## src/rtl/decode_buffer_if.sv

```systemverilog
// decode_buffer_if: fetch-side and dispatch-side bundle for decode_buffer.
//   in_valid/in_inst/in_pc/in_ready : fetch group, lane 0 oldest
//   out_valid/out_inst/out_pc/out_fu_class/out_illegal : oldest entries, lane 0 oldest
//   out_accept : number of presented entries dispatch takes this cycle
// slave  = the buffer, master = the fetch/dispatch environment.
interface decode_buffer_if #(
  parameter int IN_WIDTH  = 2,
  parameter int OUT_WIDTH = 2
);
  logic [IN_WIDTH-1:0]                  in_valid;
  logic [IN_WIDTH-1:0][31:0]            in_inst;
  logic [IN_WIDTH-1:0][31:0]            in_pc;
  logic                                 in_ready;
  logic [OUT_WIDTH-1:0]                 out_valid;
  logic [OUT_WIDTH-1:0][31:0]           out_inst;
  logic [OUT_WIDTH-1:0][31:0]           out_pc;
  logic [OUT_WIDTH-1:0][2:0]            out_fu_class;
  logic [OUT_WIDTH-1:0]                 out_illegal;
  logic [$clog2(OUT_WIDTH+1)-1:0]       out_accept;

  modport master (
    output in_valid, in_inst, in_pc, out_accept,
    input  in_ready, out_valid, out_inst, out_pc, out_fu_class, out_illegal
  );

  modport slave (
    input  in_valid, in_inst, in_pc, out_accept,
    output in_ready, out_valid, out_inst, out_pc, out_fu_class, out_illegal
  );
endinterface

```

## src/rtl/decode_buffer.sv

```systemverilog
// decode_buffer: multi-lane RV32 decode stage feeding an in-order circular
// buffer between fetch and dispatch.
//   clock, reset     : single clock, synchronous active-high reset
//   flush            : drop every buffered entry next cycle
//   bus (slave)      : fetch group in, oldest OUT_WIDTH entries out
//   count            : occupancy
//   illegal_seen     : sticky, an illegal entry has been dequeued
//
// decode_lane: classifies one instruction into a functional-unit class
//   (0 illegal, 1 ALU, 2 MULT, 3 LSU/LUI, 4 control/system).

module decode_lane (
  input  logic [31:0] inst,
  output logic [2:0]  cls,
  output logic        ill
);
  logic [6:0] opc;
  logic [6:0] f7;
  logic [2:0] f3;

  assign opc = inst[6:0];
  assign f3  = inst[14:12];
  assign f7  = inst[31:25];

  always_comb begin
    cls = 3'd0;
    case (opc)
      7'b0010011: begin // OP-IMM; shift forms constrain funct7
        if (f3 == 3'b001)      cls = (f7 == 7'h00) ? 3'd1 : 3'd0;
        else if (f3 == 3'b101) cls = (f7 == 7'h00 || f7 == 7'h20) ? 3'd1 : 3'd0;
        else                   cls = 3'd1;
      end
      7'b0110011: begin // OP; M-extension divides stay illegal
        if (f7 == 7'h00)                                     cls = 3'd1;
        else if (f7 == 7'h20 && (f3 == 3'b000 || f3 == 3'b101)) cls = 3'd1;
        else if (f7 == 7'h01 && !f3[2])                      cls = 3'd2;
      end
      7'b0110111: cls = 3'd3;                                          // LUI
      7'b0000011: if (f3 != 3'b011 && f3 != 3'b110 && f3 != 3'b111) cls = 3'd3; // loads
      7'b0100011: if (!f3[2] && f3 != 3'b011) cls = 3'd3;              // stores
      7'b0010111,
      7'b1101111: cls = 3'd4;                                          // AUIPC, JAL
      7'b1100111: if (f3 == 3'b000) cls = 3'd4;                        // JALR
      7'b1100011: if (f3 != 3'b010 && f3 != 3'b011) cls = 3'd4;        // branches
      7'b1110011: if (f3 == 3'b001 || f3 == 3'b010 || f3 == 3'b011 ||
                      inst == 32'h1050_0073) cls = 3'd4;               // CSRRW/S/C, WFI
      default:    cls = 3'd0;
    endcase
  end

  assign ill = (cls == 3'd0);
endmodule

module decode_buffer #(
  parameter int IN_WIDTH        = 2,
  parameter int OUT_WIDTH       = 2,
  parameter int DEPTH           = 8,
  parameter int HALT_ON_ILLEGAL = 1
) (
  input  logic                       clock,
  input  logic                       reset,
  input  logic                       flush,
  decode_buffer_if.slave             bus,
  output logic [$clog2(DEPTH+1)-1:0] count,
  output logic                       illegal_seen
);
  localparam int PW = $clog2(DEPTH);
  localparam int CW = $clog2(DEPTH+1);
  localparam int KW = $clog2(IN_WIDTH+1);
  localparam int AW = $clog2(OUT_WIDTH+1);
  // Largest occupancy that still leaves room for a whole fetch group.
  localparam logic [CW-1:0] RDY_MAX = CW'(DEPTH - IN_WIDTH);

  typedef struct packed {
    logic [31:0] inst;
    logic [31:0] pc;
    logic [2:0]  cls;
    logic        ill;
  } entry_t;

  entry_t                 mem [DEPTH];
  logic [PW-1:0]          head, tail;
  logic [CW-1:0]          cnt;
  entry_t [IN_WIDTH-1:0]  new_e;
  entry_t [OUT_WIDTH-1:0] pres;
  logic [KW-1:0]          k, k_acc;
  logic                   k_run;
  logic [AW-1:0]          nvalid, deq;
  logic                   halt, ill_deq, in_rdy;

  for (genvar g = 0; g < IN_WIDTH; g++) begin : g_dec
    logic [2:0] cls;
    logic       ill;
    decode_lane u_dec (.inst(bus.in_inst[g]), .cls(cls), .ill(ill));
    assign new_e[g] = '{inst: bus.in_inst[g], pc: bus.in_pc[g], cls: cls, ill: ill};
  end

  // Only the leading run of valid lanes is taken; anything after a gap drops.
  always_comb begin
    k     = '0;
    k_run = 1'b1;
    for (int i = 0; i < IN_WIDTH; i++) begin
      k_run = k_run & bus.in_valid[i];
      if (k_run) k = k + KW'(1);
    end
  end

  // Ready looks only at registered occupancy, never at this cycle's dequeue.
  assign in_rdy       = (cnt <= RDY_MAX);
  assign bus.in_ready = in_rdy;
  assign k_acc        = in_rdy ? k : '0;

  always_comb begin
    for (int i = 0; i < OUT_WIDTH; i++) pres[i] = mem[head + PW'(i)];
  end

  // Present the oldest entries; with halting enabled everything younger than
  // the first illegal lane is hidden so dispatch stops at it.
  always_comb begin
    halt   = 1'b0;
    nvalid = '0;
    for (int i = 0; i < OUT_WIDTH; i++) begin
      bus.out_valid[i]    = (CW'(i) < cnt) && !halt;
      bus.out_inst[i]     = pres[i].inst;
      bus.out_pc[i]       = pres[i].pc;
      bus.out_fu_class[i] = pres[i].cls;
      bus.out_illegal[i]  = pres[i].ill;
      if (bus.out_valid[i]) nvalid = nvalid + AW'(1);
      if (bus.out_valid[i] && pres[i].ill && HALT_ON_ILLEGAL != 0) halt = 1'b1;
    end
  end

  assign deq = (bus.out_accept < nvalid) ? bus.out_accept : nvalid;

  always_comb begin
    ill_deq = 1'b0;
    for (int i = 0; i < OUT_WIDTH; i++)
      if (AW'(i) < deq && pres[i].ill) ill_deq = 1'b1;
  end

  always_ff @(posedge clock) begin
    if (reset) begin
      head         <= '0;
      tail         <= '0;
      cnt          <= '0;
      illegal_seen <= 1'b0;
    end else if (flush) begin
      head <= '0;
      tail <= '0;
      cnt  <= '0;
    end else begin
      head <= head + PW'(deq);
      tail <= tail + PW'(k_acc);
      cnt  <= cnt + CW'(k_acc) - CW'(deq);
      if (ill_deq) illegal_seen <= 1'b1;
    end
  end

  // Storage carries no reset; occupancy alone decides what is live.
  always_ff @(posedge clock) begin
    if (!reset && !flush)
      for (int i = 0; i < IN_WIDTH; i++)
        if (KW'(i) < k_acc) mem[tail + PW'(i)] <= new_e[i];
  end

  assign count = cnt;
endmodule

```

## src/flat_wrapper.sv

```systemverilog
// flat-port wrapper written by rule: the top's interface ports become plain ports
module decode_buffer_flat 
#(
  parameter int IN_WIDTH        = 2,
  parameter int OUT_WIDTH       = 2,
  parameter int DEPTH           = 8,
  parameter int HALT_ON_ILLEGAL = 1
)
  (clock, reset, flush, count, illegal_seen, bus_in_valid, bus_in_inst, bus_in_pc, bus_out_accept, bus_in_ready, bus_out_valid, bus_out_inst, bus_out_pc, bus_out_fu_class, bus_out_illegal);
  decode_buffer_if #(.IN_WIDTH(IN_WIDTH), .OUT_WIDTH(OUT_WIDTH)) bus_i ();
  input  logic clock;
  input  logic reset;
  input  logic flush;
  output logic [$clog2(DEPTH+1)-1:0] count;
  output logic illegal_seen;
  input wire logic [$bits(bus_i.in_valid)-1:0] bus_in_valid;
  input wire logic [$bits(bus_i.in_inst)-1:0] bus_in_inst;
  input wire logic [$bits(bus_i.in_pc)-1:0] bus_in_pc;
  input wire logic [$bits(bus_i.out_accept)-1:0] bus_out_accept;
  output wire logic [$bits(bus_i.in_ready)-1:0] bus_in_ready;
  output wire logic [$bits(bus_i.out_valid)-1:0] bus_out_valid;
  output wire logic [$bits(bus_i.out_inst)-1:0] bus_out_inst;
  output wire logic [$bits(bus_i.out_pc)-1:0] bus_out_pc;
  output wire logic [$bits(bus_i.out_fu_class)-1:0] bus_out_fu_class;
  output wire logic [$bits(bus_i.out_illegal)-1:0] bus_out_illegal;
  assign bus_i.in_valid = bus_in_valid;
  assign bus_i.in_inst = bus_in_inst;
  assign bus_i.in_pc = bus_in_pc;
  assign bus_i.out_accept = bus_out_accept;
  assign bus_in_ready = bus_i.in_ready;
  assign bus_out_valid = bus_i.out_valid;
  assign bus_out_inst = bus_i.out_inst;
  assign bus_out_pc = bus_i.out_pc;
  assign bus_out_fu_class = bus_i.out_fu_class;
  assign bus_out_illegal = bus_i.out_illegal;
  decode_buffer #(.IN_WIDTH(IN_WIDTH), .OUT_WIDTH(OUT_WIDTH), .DEPTH(DEPTH), .HALT_ON_ILLEGAL(HALT_ON_ILLEGAL)) u_core (.clock(clock), .reset(reset), .flush(flush), .bus(bus_i), .count(count), .illegal_seen(illegal_seen));
endmodule
```

## config.mk

```make
export PLATFORM = ihp-sg13g2
export DESIGN_NAME = decode_buffer_flat
export DESIGN_NICKNAME = d
export VERILOG_FILES = /design/src/rtl/decode_buffer_if.sv /design/src/rtl/decode_buffer.sv /design/src/flat_wrapper.sv
export SDC_FILE = /design/constraint.sdc
export NUM_CORES = 1
export LEC_CHECK = 0
export ABC_AREA = 1
export BUFFER_PORTS_ARGS = -buffer_cell sg13g2_buf_2
export CAP_MARGIN = 20
export CORE_AREA = 18 18 361 364
export DETAILED_ROUTE_END_ITERATION = 16
export DIE_AREA = 0 0 379 382
export GPL_TIMING_DRIVEN = 0
export PLACE_DENSITY = 0.71
export REMOVE_ABC_BUFFERS = 1
export SLEW_MARGIN = 5
export SYNTH_ARGS = -nofsm -noshare
export SYNTH_HDL_FRONTEND = slang
export SYNTH_SLANG_ARGS = --single-unit
```

## constraint.sdc

```tcl
create_clock -name clock -period 1.8 [get_ports clock]
set_input_delay 0.27 -clock clock [delete_from_list [all_inputs] [get_ports clock]]
set_output_delay 0.27 -clock clock [all_outputs]
set_load 0.02 [all_outputs]
```

* Word level (Yosys, flattened, before mapping)
Memory sizes are Yosys's and may differ from the RTL's. A register that Yosys moved wholly into a read port is not among the register bits. Cells that the tools add are included.
Cells by class: muxes and demuxes 42, bitwise gates (word level) 2, multiply operators 0, div/mod/pow operators 0, add/subtract/negate cells 8, order comparisons 8, shifts and indexed selects 0, reduce and logical (&&, ||, !) cells 42, eq/ne operators 42
Operator list (count):
- 32-bit by 29-bit equality test with 1-bit output (second input constant) | 2
- 7-bit by 6-bit equality test with 1-bit output (second input constant) | 8
- 7-bit equality test (second input constant) | 8
- 3-bit one-hot mux with 9 select lines | 2
- 7-bit by 5-bit equality test with 1-bit output (second input constant) | 4
- 2-bit two-way mux | 14
- 3-bit two-way mux | 7
- 1-bit two-way mux | 19
- 1-bit logical AND | 17
- 7-bit by 1-bit equality test with 1-bit output (second input constant) | 2
- 7-bit by 2-bit equality test with 1-bit output (second input constant) | 2
- 7-bit zero test | 2
- 3-bit by 2-bit equality test with 1-bit output (second input constant) | 4
- 3-bit zero test | 4
- 3-bit by 2-bit != test with 1-bit output (second input constant) | 4
- 3-bit != test (second input constant) | 4
- 1-bit logical OR | 10
- 1-bit by 2-bit less-than comparator with 1-bit output (first input constant) | 4
- 1-bit by 4-bit less-than comparator with 1-bit output (first input constant) | 2
- 3-bit by 1-bit adder with 3-bit output (second input constant) | 2
- 3-bit by 2-bit adder with 3-bit output | 2
- 3-bit by 1-bit equality test with 1-bit output (second input constant) | 2
- 3-bit equality test (second input constant) | 2
- 2-bit OR reduction | 3
- 10 further kinds | 14
Word-level totals: latch bits 0, memories 1, memory bits (read-only) 0, output and inout port bits 144, bits of input ports 135, RAM bits 544, logic and storage cells 149, flip-flop bits (word level) 11
Memories:
- u_core.mem | depth 8, width 68, read ports 2, clocked after Yosys merged registers in 1, write ports 2, line decode_buffer.sv:81 | entry_t mem [DEPTH];

* Logic depth before layout (Yosys ltp)
depth in word-level cells 13, mapped depth 20, depth with buffers taken out 16

* Cells and area by module
From an unflattened synthesis, not the netlist that was laid out.
Unflattened totals: cells, all modules 4139, area, all modules 59724.0 µm²
By module, submodules not included:
- decode_buffer | times used 1, cells each 3975, area an instance 58276.2 µm², seq. area each 27188.8 µm²
- decode_lane | times used 2, cells each 82, area an instance 723.9 µm², seq. area each 0.0 µm²

* Worst setup path after synthesis
Ideal clock, no wire load.
kind register to register, start reg u_core.cnt[2] (netlist: u_core.count[2]), end mem u_core.mem[2][0] (netlist bit), setup time 0.116 ns, cell stages (with the launch flop) 21, path buffers 8, period minus slack after synthesis 1.651 ns, required time 1.684 ns, path slack 0.149 ns, arrival time 1.534 ns, cells stage by stage dfrbpq_1 > buf_8 > nand3_1 > and2_2 > buf_8 > nand2_2 > nor2_2 > nand2_2 > nor3_2 > buf_4 > nand2_2 > buf_8 > inv_4 > buf_16 > nor2_2 > buf_8 > inv_4 > buf_16 > buf_16 > nand2_1 > nand2_1
RTL lines:
- start: declaration | line decode_buffer.sv:83 | logic [CW-1:0] cnt;
- start signal: assignment | line decode_buffer.sv:154 | cnt <= cnt + CW'(k_acc) - CW'(deq);
- end: declaration | line decode_buffer.sv:81

==> results.yml <==
cells_and_area:
  antennaDiodeCount: 0
  finish.utilization_pct: 67.3
  multi_input_area_um2: 23800
  nets: 5301
  nFillCells: 5327
  regArea_um2: 27200
  synthToLayoutAreaGrowth_pct: 35.8
  design_area_um2: 79400
  drive_above_1_share_pct: 19.2
logic_synthesis:
  yosysSeqAreaShare_pct: 46.5
  synth.most_common_cell: "a22oi_1"
  ys_ff_latch: 555
  syn-cell-area_um2: 58500
  ys_types: 33
  synth_area_leaders: "dfrbpq_1 (47%), a22oi_1 (15%), o21ai_1 (8.6%)"
  synth.avg_cell_area_um2: 14.8
  synthCells: 3963
  synth_ff_type: "dfrbpq_1"
  synth_area_leader_cell: "dfrbpq_1"
  ys_warn_count: 1
  synth_common_cells: "a22oi_1 (804), inv_1 (564), dfrbpq_1 (555)"
  post-synth-top-area-fraction_pct: 46.5
setup_path:
  crit_slowest_cell: "a22oi_1"
  path_common_cell: "buf_16"
  critPathRequiredTime_ns: 1.53
  crit_path_start: "u_core.head[0]"
  cp_slowest_stage_delay_ns: 0.27
  path_max_fanout: 6
  worstSetupStartpointType: "flip-flop"
  crit_chain: "buf_8 -> inv_4 -> nand2_2 -> buf_8 -> buf_16 -> buf_16 -> inv_16 -> buf_16 -> buf_16 -> buf_16 -> buf_16 -> a221oi_1 -> a22oi_1 -> buf_2"
  crit_family: "buffers and inverters"
  path_buf_inv: 11
  r2r_slack_ns: -0.34
  critPathKind: "flip-flop to primary output"
  rr_startpoint: "u_core.count[2]"
  worstSetupEndpointType: "primary output"
  arrival_ns: 2.00
run_status:
  violations: "max-fanout violations, negative setup slack"
  status: "complete, but fails checks"
placement:
  place_hpwl_um: 156000
  dp_slack_ns: -3.37
  placed_cell_area_um2: 64300
  io_buffers: 278
  place.gp.congestion: 0.522
global_route:
  grt_max_degree: 17
  gr-usage-all-layers_pct: 18.1
  gr-total-overflow: 0
  antenna_found_initial: 0
  grt_pass1_wl_um: 292000
  first_global_vias: 34200
timing:
  fmax_ghz: 0.441
  setup_viol_count_final: 504
  drv_fanout: 1
  finalCritPeriodShare_pct: 126
  finClkSkew_ns: 0.0125
  report.final.slew_viol_count: 0
  maxSlewHeadroom_pct: 80.8
  setup_slack_ns: -0.468
  fin_crit_ns: 2.27
  tightest_slew_ns: 0.481
  rsz0062_at_grt: "true"
  finalHoldViolations: 0
floorplanning:
  taps: 0
  die-area_um2: 145000
  die_h_um: 382
  die-width_um: 379
  ios: 279
  core-area_um2: 118000
  initial_core_util_pct: 49.6
  rows: 91
clocking:
  cts_tree: "built"
  cts_max_path_buffers: 3
  h-tree-depth: 4
  cts_sinks: 555
  holdBufCountCts: 0
  clock_tree.root_cell: "buf_16"
  insertion_delay_ns: 0.35
  clk_pin_slew_worst_paths_ns: 0.03
  numCtsBuffers: 87
hold_path:
  hold_class: "primary input to flip-flop"
  hp-start: "reset"
drt:
  routedWlPerCell_um: 42.5
  via_per_inst: 7.33
  wl_metal3_um: 92400
  drt-metal2-wl_um: 89800
  routed.top_layer: "Metal5"
  totalWireLength_um: 220000
  dr_wl_metal4_um: 33800
  drc: 0
  dr.pass1.iters: 5
  ant_nets: 0
  num_vias: 37900
  detail_route.iter0.violations: 5007
pwr:
  peakVddDrop_v: 0.0271
  cellPowerDensity_nw_per_um2: 477
  leakage_uw: 3.20
run:
  max_cap_viol_count: 0
## what timing repair did
action,CTS,global route
endpoints found under the setup margin,689,677
setup buffers,34,174
pin swaps,22,111
gates resized for setup,688,600
## layout make-up
type | instances | area share [%]
Timing Repair Buffer | 1036 | 20.9
Inverter | 577 | 4.26
Tie cell | 555 | 5.07
Multi-Input combinational cell | 2354 | 29.9
Sequential cell | 555 | 34.3
Clock buffer | 98 | 5.60
## state kept, by name (all words and copies together) (netlist names)
signal / flops
u_core.count: 4
u_core.tail: 3
u_core.illegal_seen: 1
u_core.mem: 544
u_core.head: 3
## worst reg2reg max path, stage delays in order (launching register included)
cell and delay [ns]:
dfrbpq_2 0.20, nand3_1 0.04, and2_2 0.12, nand2_2 0.07
nor2_2 0.07, buf_2 0.11, nand2_2 0.08, nor2_2 0.10
buf_4 0.18, buf_1 0.30, buf_1 0.33, inv_1 0.10
nor2_1 0.11, a21oi_1 0.09, a21oi_1 0.10
## routing by layer
metal / vias to the layer above / global-route usage [%]
Metal5: - / 0.816
Metal4: 276 / 4.22
Metal3: 3675 / 28.5
Metal2: 17600 / 40.2
Metal1: 16400 / -
## per-stage QoR
stage	TNS (ns)	hold WS [ns]	std cells	total power [uW]
after floorplan	-1378.42	0.275	4041	22100
after global placement	-4691.32	0.285	4319	24500
after detailed placement	-1150.55	0.287	4885	24500
after CTS	-162.44	0.0787	5007	36600
after global routing	-143.46	0.0896	5175	38700
final	-90.98	0.126	5175	37800
## logic make-up after synthesis
kind of cell | count (synthesis) | share of synthesized area [%]
AOI/OAI and AO/OA | 1652 | 29.6
xor gates and xnor gates | 4 | 0.0994
buffers and inverters | 1053 | 13.7
DFF | 555 | 46.5
other | 1 | 0.0124
and+or+nand+nor | 698 | 10.0
## path summary, 6_finish.rpt
check | to | cells past startpoint
worst max-delay path | bus_out_inst[25] | 14
worst max register to register | u_core.mem[5][0] | 14
worst min register to register | u_core.illegal_seen | 2
worst min-delay path | u_core.illegal_seen | 3
## power breakdown
group          switching (uW)  internal (uW)
clock                    4170           7900
combinational            3840           3010
sequential                854          18100
## cells in the final DEF, fill, tap and decap left out, drive strengths merged
cell type  instances
or2                9
nand3b             3
and2              19
inv              577
nand2            195
a21oi            123
nand4             10
o21ai            554
nand2b             4
and3              47
xnor2              4
nor3              26
a22oi            804
buf             1134
tiehi            555
a21o              14
nor2b             14
nor2             268
nor4              43
nand3             60
dfrbpq           555
a221oi           157
(Power assumes the default switching activity.)
